[config.mk]
export PLATFORM = asap7
export DESIGN_NAME = axi_reset_ctrl
export DESIGN_NICKNAME = d
export VERILOG_FILES = /design/src/rtl/axi_reset_ctrl_pkg.sv /design/src/rtl/axi_reset_rr_arb.sv /design/src/rtl/axi_reset_ctrl.sv
export SDC_FILE = /design/constraint.sdc
export NUM_CORES = 1
export LEC_CHECK = 0
export BUFFER_PORTS_ARGS = -buffer_cell BUFx2_ASAP7_75t_R
export CAP_MARGIN = 15
export CORE_MARGIN = 1.2
export CORE_UTILIZATION = 60
export CORNER = TC
export CTS_BUF_LIST = BUFx16f_ASAP7_75t_R
export DETAILED_ROUTE_END_ITERATION = 16
export GPL_TIMING_DRIVEN = 1
export PLACE_DENSITY = 0.81
export SKIP_CTS_REPAIR_TIMING = 1
export SLEW_MARGIN = 20
export SYNTH_ARGS = -nofsm -noshare
export SYNTH_HDL_FRONTEND = slang
export SYNTH_HIERARCHICAL = 1
export SYNTH_MINIMUM_KEEP_SIZE = 0
export SYNTH_SLANG_ARGS = --single-unit
[constraint.sdc]
# times in ps, capacitances in fF
create_clock -name clk -period 310 [get_ports clk]
set_input_delay 15.5 -clock clk [delete_from_list [all_inputs] [get_ports clk]]
set_output_delay 15.5 -clock clk [all_outputs]
set_load 0.5 [all_outputs]
[src/rtl/axi_reset_ctrl_pkg.sv]
// Shared types and constants for the AXI reset sequencer.
package axi_reset_ctrl_pkg;

  typedef enum logic [2:0] {
    ST_POR,
    ST_IDLE,
    ST_QUIESCE,
    ST_ASSERT,
    ST_RELEASE,
    ST_DONE
  } axi_rst_state_e;

  localparam int SETTLE_CYCLES = 4;

  // Requested hold length with a floor applied.
  function automatic int hold_floor(input int requested, input int floor_v);
    return (requested > floor_v) ? requested : floor_v;
  endfunction

endpackage

[src/rtl/axi_reset_rr_arb.sv]
// Round-robin arbiter: one-hot winner from req, pointer moves past the winner on en.
module axi_reset_rr_arb #(
  parameter int NUM_REQ = 4,
  localparam int PTR_W = (NUM_REQ > 1) ? $clog2(NUM_REQ) : 1
) (
  input  logic               clk,
  input  logic               reset_n,
  input  logic [NUM_REQ-1:0] req,
  input  logic               en,
  output logic [NUM_REQ-1:0] winner,
  output logic [PTR_W-1:0]   ptr
);

  logic [PTR_W-1:0] win_idx;
  logic             found;

  always_comb begin
    winner  = '0;
    win_idx = '0;
    found   = 1'b0;
    for (int i = 0; i < NUM_REQ; i++) begin
      if (!found && req[(int'(ptr) + i) % NUM_REQ]) begin
        winner[(int'(ptr) + i) % NUM_REQ] = 1'b1;
        win_idx = PTR_W'((int'(ptr) + i) % NUM_REQ);
        found   = 1'b1;
      end
    end
  end

  always_ff @(posedge clk or negedge reset_n) begin
    if (!reset_n) begin
      ptr <= '0;
    end else if (en && found) begin
      ptr <= (win_idx == PTR_W'(NUM_REQ - 1)) ? '0 : win_idx + 1'b1;
    end
  end

endmodule

[src/rtl/axi_reset_ctrl.sv]
// Reset sequencer sharing the AXI reset net between requesters, plus power-on reset.
//
// state      | meaning
// -----------+---------------------------------------------------------
// ST_POR     | power-on hold of MIN_HOLD cycles after reset_n rises
// ST_IDLE    | waiting for a request; arbitrate and latch hold length
// ST_QUIESCE | waiting for axi_idle, bounded by QUIESCE_TIMEOUT
// ST_ASSERT  | axi_reset high for H cycles
// ST_RELEASE | axi_reset low, settle for SETTLE_CYCLES
// ST_DONE    | one-cycle done pulse to the owner
module axi_reset_ctrl
  import axi_reset_ctrl_pkg::*;
#(
  parameter int NUM_REQ         = 4,
  parameter int HOLD_W          = 8,
  parameter int MIN_HOLD        = 16,
  parameter int QUIESCE_TIMEOUT = 1024
) (
  input  logic               clk,
  input  logic               reset_n,
  input  logic [NUM_REQ-1:0] req,
  input  logic [HOLD_W-1:0]  hold_cycles,
  input  logic               axi_idle,
  output logic [NUM_REQ-1:0] grant,
  output logic [NUM_REQ-1:0] done,
  output logic               axi_reset,
  output logic               busy,
  output logic               timeout_err
);

  localparam int TMO_W    = $clog2(QUIESCE_TIMEOUT + 1);
  localparam int SETTLE_W = (SETTLE_CYCLES > 0) ? $clog2(SETTLE_CYCLES + 1) : 1;

  localparam logic [HOLD_W-1:0]   POR_TC    = HOLD_W'(MIN_HOLD - 1);
  localparam logic [TMO_W-1:0]    TMO_TC    = TMO_W'(QUIESCE_TIMEOUT);
  localparam logic [TMO_W-1:0]    TMO_PRE   = TMO_W'(QUIESCE_TIMEOUT - 1);
  localparam logic [SETTLE_W-1:0] SETTLE_LD = SETTLE_W'(SETTLE_CYCLES);

  axi_rst_state_e       state;
  logic                 from_por;
  logic [HOLD_W-1:0]    hold_cnt;
  logic [TMO_W-1:0]     tmo_cnt;
  logic [SETTLE_W-1:0]  settle_cnt;
  logic [NUM_REQ-1:0]   arb_winner;
  logic                 arb_en;

  assign arb_en = (state == ST_IDLE);

  axi_reset_rr_arb #(.NUM_REQ(NUM_REQ)) u_arb (
    .clk     (clk),
    .reset_n (reset_n),
    .req     (req),
    .en      (arb_en),
    .winner  (arb_winner),
    .ptr     ()
  );

  always_ff @(posedge clk or negedge reset_n) begin
    if (!reset_n) begin
      state       <= ST_POR;
      from_por    <= 1'b1;
      hold_cnt    <= '0;
      tmo_cnt     <= '0;
      settle_cnt  <= '0;
      grant       <= '0;
      done        <= '0;
      axi_reset   <= 1'b1;
      busy        <= 1'b1;
      timeout_err <= 1'b0;
    end else begin
      done        <= '0;
      timeout_err <= 1'b0;
      unique case (state)
        ST_POR: begin
          // hold_cnt counts up from its reset value here; ASSERT reuses it as a down-counter
          if (hold_cnt == POR_TC) begin
            state      <= ST_RELEASE;
            axi_reset  <= 1'b0;
            settle_cnt <= SETTLE_LD;
          end else begin
            hold_cnt <= hold_cnt + 1'b1;
          end
        end
        ST_IDLE: begin
          if (|req) begin
            state    <= ST_QUIESCE;
            busy     <= 1'b1;
            grant    <= arb_winner;
            hold_cnt <= HOLD_W'(hold_floor(int'(hold_cycles), MIN_HOLD));
            tmo_cnt  <= '0;
          end
        end
        ST_QUIESCE: begin
          if (axi_idle || tmo_cnt == TMO_TC) begin
            state     <= ST_ASSERT;
            axi_reset <= 1'b1;
          end else begin
            tmo_cnt <= tmo_cnt + 1'b1;
            if (tmo_cnt == TMO_PRE) timeout_err <= 1'b1;
          end
        end
        ST_ASSERT: begin
          if (hold_cnt <= HOLD_W'(1)) begin
            state      <= ST_RELEASE;
            axi_reset  <= 1'b0;
            settle_cnt <= SETTLE_LD;
          end else begin
            hold_cnt <= hold_cnt - 1'b1;
          end
        end
        ST_RELEASE: begin
          if (settle_cnt <= SETTLE_W'(1)) begin
            if (from_por) begin
              state    <= ST_IDLE;
              busy     <= 1'b0;
              from_por <= 1'b0;
            end else begin
              state <= ST_DONE;
              done  <= grant;
            end
          end else begin
            settle_cnt <= settle_cnt - 1'b1;
          end
        end
        ST_DONE: begin
          state <= ST_IDLE;
          grant <= '0;
          busy  <= 1'b0;
        end
        default: begin
          state <= ST_IDLE;
          busy  <= 1'b0;
        end
      endcase
    end
  end

endmodule

# Yosys cells after proc, flatten, opt, wreduce, memory -nomap -nowiden
# Index checks and enable logic that the tools add are counted.
[totals]
ff_bits = 39
in_bits = 15
out_inout_bits = 11
[classes]
addsub = 8
magnitude_cmp = 11
n_eq_ne = 19
mux = 65
n_bitwise = 7
n_reduce_logical = 31
[op_table]
columns = ["op", "count"]
rows = [
  ["two-way mux 4 bit", 8],
  ["two-way mux 8 bit", 4],
  ["two-way mux 1 bit", 24],
  ["one-hot mux 8 bit (3 select lines)", 1],
  ["two-way mux 11 bit", 2],
  ["one-hot mux 11 bit (2 select lines)", 1],
  ["two-way mux 3 bit", 7],
  ["inequality test 2 bit (second input constant)", 10],
  ["AND reduction 4 bit", 4],
  ["one-hot mux 3 bit (5 select lines)", 1],
  ["less-than comparator 3 x 4 -> 1 bit (second input constant)", 3],
  ["bitwise OR 4 bit", 3],
  ["adder 11 x 1 -> 11 bit (second input constant)", 1],
  ["== test 11 x 10 -> 1 bit (second input constant)", 1],
  ["== test 11 bit (second input constant)", 1],
  ["two-way mux 2 bit", 5],
  [">= comparator 3 x 1 -> 1 bit (second input constant)", 3],
  ["one-hot mux 3 bit (3 select lines)", 1],
  ["nonzero test 3 bit", 3],
  ["adder 8 x 1 -> 8 bit (second input constant)", 1],
  ["binary-select mux 1 bit (select 2 bit)", 4],
  ["demux 1 bit (select 2 bit)", 4],
  ["== test 8 x 4 -> 1 bit (second input constant)", 1],
  ["> comparator 8 x 5 -> 1 bit (second input constant)", 1],
  ["other kinds (27)", 47],
]

# Logic depth before layout (Yosys ltp)
# Gate-level depths: netlist of run 1.
[logic_depth]
word_depth = 16
mapped_depth = 8
mapped_depth_nobuf = 6

# Hierarchy
# The synthesis of run 1 kept the hierarchy.
[modules_own_cells]
columns = ["mod", "instances", "cells_per_inst", "area_per_inst_um2"]
rows = [
  ["axi_reset_ctrl", 1, 247, 35.415],
  ["axi_reset_rr_arb", 1, 35, 4.170],
]

# Worst setup path after synthesis of run 1
# OpenSTA, ideal clock, no wires.
[synth_timing]
path_kind = "reg2reg"
start = "reg tmo_cnt[1]"
end = "reg tmo_cnt[10]"
setup_ps = 18.8
t_arrival_ps = 259.9
required_ps = 291.2
slack_ps = 31.3
path_stages_with_launch = 6
path_buffers = 0
path_cell_list = "DFFASRHQNx1 OR5x1 OR5x1 OR3x1 NOR2x2 AO21x2"
[synth_via]
elab_chain_len = 4
word_cells_on_any_way = 7
[synth_lines]
columns = ["element", "line_no", "rtl"]
rows = [
  ["start: declaration", "axi_reset_ctrl.sv:42", "logic [TMO_W-1:0] tmo_cnt;"],
  ["start signal: assignment", "axi_reset_ctrl.sv:98", "tmo_cnt <= tmo_cnt + 1'b1;"],
  ["parallel branches: the longest is 4 deep, another holds adder 11 x 1 -> 11 bit", "--", ""],
]
# Parallel ways; which one is timed is not known. The select of a mux whose other input is x is not followed.
# A chain may end at the register's enable or synchronous reset.

# Worst setup path in the final report of run 1
[layout_timing]
start = "reg state[2]"
end = "reg tmo_cnt[1]"
[layout_via]
elab_chain_len = 3
word_cells_on_any_way = 7
[layout_lines]
columns = ["element", "line_no", "rtl"]
rows = [
  ["start: declaration", "axi_reset_ctrl.sv:39", "axi_rst_state_e state;"],
  ["start signal: assignment", "axi_reset_ctrl.sv:60", "state <= ST_POR;"],
  ["start signal: assignment", "axi_reset_ctrl.sv:77", "state <= ST_RELEASE;"],
  ["start signal: assignment", "axi_reset_ctrl.sv:86", "state <= ST_QUIESCE;"],
  ["== test 3 x 2 -> 1 bit / == test 3 x 1 -> 1 bit (equally long branches)", "axi_reset_ctrl.sv:73", "unique case (state)"],
  ["inequality test 2 bit (no line) / nonzero test 2 bit (equally long branches)", "--", ""],
  ["AND reduction 3 bit (no line)", "--", ""],
]
# Parallel ways exist; a longest one is shown, timed or not.

==> results summary, run 1 <==
The worst register-to-register path begins at state[2]. The total power came out at 0.00101 W. The power density over the cells is 21600 nW/µm². The total count of hold-check failures in the final report is 0. In this run the count of I/O pins placed on the die edge is 26. The flip-flop and latch count after synthesis is 39. The violation count after the first detailed-route iteration is 88. Measured against its own limit, the worst slew margin works out to 64.9%. The final wirelength is 757 µm. Sequential elements use 37.3% of the synthesized area.

The number of antenna repair diodes is 0. At the worst endpoint, the required time is 332 ps. The max-cap violation count is 0. Across all hold checks on the routed design, the worst slack comes to 6.24 ps.

The share of flip-flops with an asynchronous set or reset came out at 100%. The count of vias placed by the detailed router is 3044. The detailed-router iteration count before antenna repair came out at 2. The worst reg2reg path depth is 7. The routed via count divided by cell count came out at 7.32. The final estimated routing congestion in global placement came out at 0.517. The count of pins over their slew limit came out at 0. Dividing the final minimum period by the clock period gives 95.0%. The ratio of cells with drive above 1 in the final layout is 32.4%. Sorting the synthesized cells by area gives the leading types as DFFASRHQNx1_ASAP7_75t_R, OA21x2_ASAP7_75t_R, AO21x1_ASAP7_75t_R. The maximum number of pins on one net before global-route repair came out at 25. In this run the clock root is driven by a BUFx16f_ASAP7_75t_R.

STA classifies the critical path startpoint as a register. The global-route wire length before repair came out at 1220 µm. Prior to clock tree synthesis, the placed netlist has a worst setup slack of 17.4 ps. The flow ran to the end, and the final reports show no timing, DRC or antenna violations.

The sink count of the clock tree came out at 39. The capture point of the critical path is tmo_cnt[1]. Relative to the synthesized area, the layout overhead comes to 18.6%.

At the end of the flow, the number of nets in the layout was 372. The arrival time at the worst endpoint came out at 317 ps. In the final routing, the length of wire on M2 measures 267 µm. The die width came out at 10.5 µm.

The clock latency on the worst-skew pair is 41 ps. TritonCTS built the clock tree. The final critical-path required period came out at 294 ps. STA classifies the critical path endpoint as a register. The per-cell routed wire length came out at 1.82 µm.

The number of distinct standard cells referenced by the synthesized netlist came out at 42. For this run, the top clock speed supported by timing is 3400 MHz. After floorplanning, the core was divided into 29 placement rows. The kind of cell with the highest combined delay on the critical path is buffers and inverters. The mapped cell area came out at 39.6 µm². The via count of the first global-routing pass came out at 2658. Detailed placement ended at an HPWL of 581 µm.

The total area inside the core boundary comes to 63.0 µm². The signal on the critical path passes through BUFx6f, INVx1, OR4x1, AO21x2, BUFx3, NOR2x1, OA31x2. Between clock sinks in the finished design, the worst skew comes to 2.43 ps. The overall die area came out at 111 µm². The Yosys step of the flow raised 33 warnings.

Input and output buffers added on the ports amount to 25. The critical path is of the reg -> reg type. In this run the worst setup path begins at state[2]. Setup violations remaining at the end of the flow were counted as 0. CTS built an H-tree with a depth of 2. The total length of routed M3 wires came out at 398 µm. The count of nets left with antenna violations once routing finished came out at 0.

In this run the static leakage power is 32.6 nW. The clock transition at the registers of the reported paths is 11 ps. Ranked by instance count, the synthesized netlist is headed by DFFASRHQNx1_ASAP7_75t_R, INVx1_ASAP7_75t_R, OA21x2_ASAP7_75t_R.

By instance count, the leading cell after synthesis is DFFASRHQNx1_ASAP7_75t_R. The mean area per synthesized cell is 0.140 µm². The tightest min-delay check is of the in -> async type. The initial cell density of the core came out at 62.8%. After global routing the overflow that remains totals 0. The post-layout utilization of the core came out at 74.5%. The largest buffer count on any clock path came out at 2. The largest single stage delay on the critical path is 64 ps. Buffers inserted during clock tree synthesis total 5. Global routing used 8.36% of the available tracks. The instance count on the critical path came out at 7. For the pin with the worst max-slew slack, the measured transition is 112 ps. The worst voltage drop across the vdd grid is 5.52 mV.

The worst register-to-register path ends at tmo_cnt[1]. The worst path setup slack after routing came out at 15.5 ps. The peak fanout along the critical path is 14. The slowest stage of the critical path belongs to the cell DFFASRHQNx1_ASAP7_75t_R. For this run, the leading register cell type out of synthesis is DFFASRHQNx1_ASAP7_75t_R. The worst path buffer plus inverter count is 3. The worst register-to-register path has a setup slack of 16 ps.

The detailed-route DRC error count came out at 0. The total negative slack came out at 0 ps. The most area-hungry cell type in the Yosys netlist is DFFASRHQNx1_ASAP7_75t_R. The count of mapped cells out of synthesis is 282. Setup repair after global routing left no endpoint under its margin. The y dimension of the die is 10.5 µm. The length of routed M4 wiring came out at 70 µm. The top cell type's share of synthesized area is 37.3%.
## layer usage
metal,vias up,track usage (%),part of all wire [%]
M3,202,17.6,53
M1,1139,-,-
M4,20,2.05,9.2
M2,1683,18.7,35
M7,-,0,0
M6,0,0,0
M5,0,2.16,2.6
## metrics by stage
stage               area [µm²]  cells
floorplan                 41.2    319
global placement          45.1    407
detailed placement        45.1    407
CTS                       46.9    415
global route              47.0    416
finish                    47.0    416
## area by class of cell
class / instances / area, µm²
timing repair buffer: 46 / 3.82
clock inverter: 3 / 0.233
sequential: 39 / 14.8
multi-input combinational: 194 / 21.7
fill: 346 / 16.0
tie: 39 / 1.71
inverter: 32 / 1.47
tap: 58 / 1.69
clock buffer: 5 / 1.60
## cells by family after synthesis
| kind of cell | after synthesis | share of synthesized area (%) |
|---|---|---|
| other | 2 | 0.221 |
| AOI/OAI and AO/OA | 103 | 31.7 |
| xor gates and xnor gates | 2 | 0.810 |
| and+or+nand+nor | 89 | 22.2 |
| DFF | 39 | 37.3 |
| buffers and inverters | 47 | 7.73 |
## worst register-to-register path: cells and delay by family, from the launching register on
kind	cells	stage delay, ps
and+or+nand+nor	2	63
AOI/OAI and AO/OA	2	72
buffers and inverters	3	78
DFF	1	64
## placed cells by master, fill, tap and decap left out, types with 3 or more instances in the layout
master / count
AND2x2_ASAP7_75t_R: 12
AND3x1_ASAP7_75t_R: 7
AND4x1_ASAP7_75t_R: 5
AO21x1_ASAP7_75t_R: 18
AO221x1_ASAP7_75t_R: 8
AO22x1_ASAP7_75t_R: 8
AO32x1_ASAP7_75t_R: 6
AOI21x1_ASAP7_75t_R: 11
BUFx16f_ASAP7_75t_R: 5
BUFx2_ASAP7_75t_R: 26
BUFx3_ASAP7_75t_R: 17
BUFx6f_ASAP7_75t_R: 3
DFFASRHQNx1_ASAP7_75t_R: 39
INVx1_ASAP7_75t_R: 31
NAND2x1_ASAP7_75t_R: 11
NAND3x1_ASAP7_75t_R: 4
NOR2x1_ASAP7_75t_R: 12
OA211x2_ASAP7_75t_R: 6
OA21x2_ASAP7_75t_R: 19
OA31x2_ASAP7_75t_R: 3
OAI21x1_ASAP7_75t_R: 10
OAI22x1_ASAP7_75t_R: 3
OR2x2_ASAP7_75t_R: 7
OR3x1_ASAP7_75t_R: 16
OR4x1_ASAP7_75t_R: 5
TIEHIx1_ASAP7_75t_R: 39
## registers in the layout, indices dropped and copies added (netlist names)
signal,count
done,4
from_por,1
state,3
settle_cnt,3
grant,4
u_arb/ptr,2
busy,1
tmo_cnt,11
timeout_err,1
axi_reset,1
hold_cnt,8
## worst min path at each step
stage | start | end | cells past startpoint
floorplan | reset_n | axi_reset | 0
global placement | reset_n | timeout_err | 1
detailed placement | reset_n | timeout_err | 1
CTS | reset_n | timeout_err | 1
global route | reset_n | tmo_cnt[5] | 2
finish | reset_n | tmo_cnt[9] | 2
## report_power, final
part	internal (W)	switching (W)
sequential	0.000200	0.0000518
clock	0.000115	0.0000652
combinational	0.000280	0.000301
total	0.000596	0.000418
Power figures use the tool's default switching activity.
==> run 2: changes to the inputs <==
--- a/config.mk
+++ b/config.mk
@@ -5,10 +5,11 @@
 export SDC_FILE = /design/constraint.sdc
 export NUM_CORES = 1
 export LEC_CHECK = 0
+export ABC_AREA = 1
 export BUFFER_PORTS_ARGS = -buffer_cell BUFx2_ASAP7_75t_R
 export CAP_MARGIN = 15
 export CORE_MARGIN = 1.2
-export CORE_UTILIZATION = 60
+export CORE_UTILIZATION = 61
 export CORNER = TC
 export CTS_BUF_LIST = BUFx16f_ASAP7_75t_R
 export DETAILED_ROUTE_END_ITERATION = 16
==> run 2 against run 1 <==
Against the previous run: the run now ends with hold timing unresolved; total power up 19%; clock power rose by 2%; via count up 10%; sequential power down 9.1%; core utilization decreased by 0.90 points; setup slack worse by 2.9 ps; non-clock buffer count is 3 higher; fmax fell by 0.96%; combinational power is 37% higher; sequential share of layout area shrank 5.1 points; wire length grew 10%; hold slack got worse by 9.3 ps; largest cell class unchanged; highest routed layer unchanged.
==> results summary, run 2 <==
Commonest cells after routing, fill and taps aside: NAND2x1_ASAP7_75t_R, INVx1_ASAP7_75t_R, NOR2x1_ASAP7_75t_R, OAI21x1_ASAP7_75t_R (was DFFASRHQNx1_ASAP7_75t_R, TIEHIx1_ASAP7_75t_R, INVx1_ASAP7_75t_R, BUFx2_ASAP7_75t_R, OA21x2_ASAP7_75t_R). The checks that failed: hold timing. The commonest non-fill, non-tap cell in the layout is NAND2x1_ASAP7_75t_R. The layout overhead on the synthesized area is 16.6% (was 18.6%).

The worst path setup slack after routing is 12.6 ps (was 15.5 ps). The y dimension of the die came out at 11.3 µm (was 10.5 µm). The fraction of the cycle the final worst path needs is 95.9% (was 95.0%). Run status: complete, but fails checks (was finished, final reports clean). The final estimated routing congestion in global placement was 0.568 (was 0.517). The initial cell density of the core is 63.1% (was 62.8%).

The count of final setup violators is 0 (unchanged). The critical path startpoint is u_arb/ptr[0] (was state[2]). The detailed-route DRC error count came out at 0 (unchanged). The mapped cell area came out at 48.0 µm² (was 39.6 µm²). The die width came out at 11.3 µm (was 10.5 µm). The H-tree depth reported by CTS is 2 (unchanged). The overall die area came out at 127 µm² (was 111 µm²). The worst voltage drop across the vdd grid is 6.74 mV (was 5.52 mV). The largest buffer count on any clock path is 2 (unchanged).

The number of distinct standard cells referenced by the synthesized netlist is 33 (was 42). The worst reg2reg path depth came out at 10 (was 7). Biggest registers after layout: tmo_cnt (11), hold_cnt (8) (unchanged). The row count came to 32 (was 29).

The most area-hungry cell type in the Yosys netlist is DFFASRHQNx1_ASAP7_75t_R (unchanged). The flip-flop and latch count after synthesis was 39 (unchanged). The proportion of synthesized chip area in sequential cells is 30.8% (was 37.3%). The standby leakage power is 39.2 nW (was 32.6 nW). The clock latency on the worst-skew pair came out at 41 ps (about the same). The worst slack at placement came out at 9.88 ps (was 17.4 ps). The kind of cell with the highest combined delay on the critical path is compound AO/OA/AOI/OAI gates (was buffers and inverters). The cell type of the slowest stage on the worst timing path is DFFASRHQNx1_ASAP7_75t_R (unchanged). The routed via count divided by cell count came out at 6.34 (was 7.32).

The top cell type's share of synthesized area came out at 30.8% (was 37.3%). The total count of hold-check failures in the final report was 11 (was 0). The detailed-router iteration count before antenna repair is 4 (was 2). The CTS tree is built (unchanged). The maximum number of pins on one net before global-route repair came to 30 (was 25). The flip-flop count of the largest register, all copies and words added was 11 (unchanged). The final wirelength came to 833 µm (was 757 µm). The per-cell routed wire length was 1.58 µm (was 1.82 µm). The final net count came out at 478 (was 372). The power density over the cells is 21600 nW/µm² (about the same). The arrival time at the worst endpoint is 320 ps (was 317 ps).

The source of the worst register-to-register timing path was u_arb/ptr[0] (was state[2]). The synthesis warning total is 33 (unchanged). The worst path buffer plus inverter count is 3 (unchanged). The clock root buffer is BUFx16f_ASAP7_75t_R (unchanged). RSZ-0062 raised after global routing: no (unchanged). The max-cap violation count is 0 (unchanged).

The reg2reg setup slack came out at 13 ps (was 16 ps). The peak fanout along the critical path is 10 (was 14). The number of input and output port buffers inserted came out at 25 (unchanged).

The count of pins over their slew limit came out at 0 (unchanged). The detailed placer's ending HPWL came out at 670 µm (was 581 µm). The top register by number of flip-flops is tmo_cnt (unchanged). The count of vias placed by the detailed router is 3350 (was 3044). The category of the critical setup timing path is reg -> reg (unchanged).

The class of the worst hold path is in -> async (unchanged). The overall routing resource usage is 8.35% (was 8.36%). The count of mapped cells out of synthesis came out at 381 (was 282). Crit-path cells: BUFx6f, BUFx6f, NOR2x2, NOR2x2, AOI21x1, AOI21x1, OAI21x1, OAI21x1, INVx2, AO22x1 (was BUFx6f, INVx1, OR4x1, AO21x2, BUFx3, NOR2x1, OA31x2). The via count of the first global-routing pass came to 3172 (was 2658). The instance count on the critical path is 10 (was 7). The clock skew after layout was 3.02 ps (was 2.43 ps). The total negative slack came out at 0 ps (unchanged). The hold slack is -3.10 ps (was 6.24 ps). The capture point of the critical path is grant[1] (was tmo_cnt[1]). The global-route wire length before repair is 1380 µm (was 1220 µm). The number of filler cells placed in the layout came out at 412 (was 346). The number of antenna-violating nets in the routed design was 0 (unchanged).

Most common library cells after synthesis: NAND2x1_ASAP7_75t_R, INVx1_ASAP7_75t_R, NOR2x1_ASAP7_75t_R (was DFFASRHQNx1_ASAP7_75t_R, INVx1_ASAP7_75t_R, OA21x2_ASAP7_75t_R). The overflow left after global routing is 0 (unchanged). The endpoint kind of the worst setup timing path is a register (unchanged).

The required time of the critical path is 333 ps (was 332 ps). The startpoint type of the worst setup path was a register (unchanged). The violation count after the first detailed-route iteration was 58 (was 88). The reg-to-reg endpoint is grant[1] (was tmo_cnt[1]).

The clock transition at the registers of the reported paths came out at 11 ps (about the same). The worst relative slew slack is 57.2% (was 64.9%). The total core area came out at 76.0 µm² (was 63.0 µm²).

The upper clock frequency limit came out at 3360 MHz (was 3400 MHz). The mean area per synthesized cell is 0.126 µm² (was 0.140 µm²). The number of antenna repair diodes is 0 (unchanged). The final critical-path required period is 297 ps (was 294 ps).

The transition time at the pin with the least slew margin came out at 137 ps (was 112 ps). The largest stage delay on the critical path came out at 60 ps (was 64 ps). The sink count of the clock tree is 39 (unchanged).

The share of flip-flops with an asynchronous set or reset is 100% (unchanged). The most instantiated library cell after synthesis is NAND2x1_ASAP7_75t_R (was DFFASRHQNx1_ASAP7_75t_R). The leading register cell type out of synthesis is DFFASRHQNx1_ASAP7_75t_R (unchanged). The I/O pin total is 26 (unchanged). The number of buffers inserted during clock tree synthesis is 5 (unchanged). The ratio of cells with drive above 1 in the final layout came to 23.1% (was 32.4%). Cell types with the largest area share after synthesis: DFFASRHQNx1_ASAP7_75t_R, NAND2x1_ASAP7_75t_R, OAI21x1_ASAP7_75t_R (was DFFASRHQNx1_ASAP7_75t_R, OA21x2_ASAP7_75t_R, AO21x1_ASAP7_75t_R).
-- run 2: worst min path at each step --
stage | from | to | slack (ps) | cells past startpoint
5_1_grt | hold_cycles[0] | hold_cnt[0] | 0.2 | 3
6_report | reset_n | hold_cnt[6] | -3 | 1
2_1_floorplan | reset_n | axi_reset | -11 | 0
3_3_place_gp | reset_n | hold_cnt[6] | 40 | 1
3_5_place_dp | reset_n | hold_cnt[6] | 43 | 1
4_1_cts | reset_n | hold_cnt[6] | -1 | 1
-- run 2: power by group --
part | leakage, nW | internal (W) | switching [W]
Clock | 2.89 | 0.000117 | 0.0000680
Combinational | 30.2 | 0.000303 | 0.000494
Sequential | 6.10 | 0.000186 | 0.0000435
Total | 39.2 | 0.000606 | 0.000605
-- run 2: kinds of logic (layout without fill, tap and decap cells) --
logic type | count (synthesis) | in the layout | synth area share, %
and+or+nand+nor | 161 | 161 | 33.5
DFF | 39 | 39 | 30.8
other | 2 | 39 | 0.182
buffers and inverters | 72 | 118 | 9.63
xor gates and xnor gates | 5 | 5 | 1.67
AOI/OAI and AO/OA | 102 | 102 | 24.2
-- run 2: area by class of cell --
class	instances	area, µm²	share of cell area [%]
tie	39	1.71	3.05
sequential	39	14.8	26.4
multi-input combinational	268	28.5	50.9
inverter	61	2.99	5.34
timing repair buffer	49	4.04	7.21
tap	64	1.87	3.33
clock buffer	5	1.60	2.86
clock inverter	3	0.496	0.885
-- run 2: stage by stage --
step | hold slack (ps) | instances | power [W] | util, % | instance area [µm²]
floorplan | -11.2 | 418 | 0.000933 | - | 49.6
global placement | 40.4 | 516 | 0.00100 | 70.3 | 53.5
detailed placement | 43.0 | 516 | 0.00101 | 70.3 | 53.5
CTS | -1.44 | 524 | 0.00120 | 73.1 | 55.6
global route | 0.232 | 528 | 0.00126 | 73.6 | 56.0
finish | -3.10 | 528 | 0.00121 | 73.6 | 56.0
-- run 2: metal layers --
metal	up-vias	global-route usage (%)	routed length, µm	share of wire (%)
M1	1334	-	-	-
M2	1831	18.1	299	36
M3	151	18.1	447	54
M4	34	1.86	59	7.1
M5	0	2.30	27	3.2
M6	0	0	0	0
M7	-	0	0	0
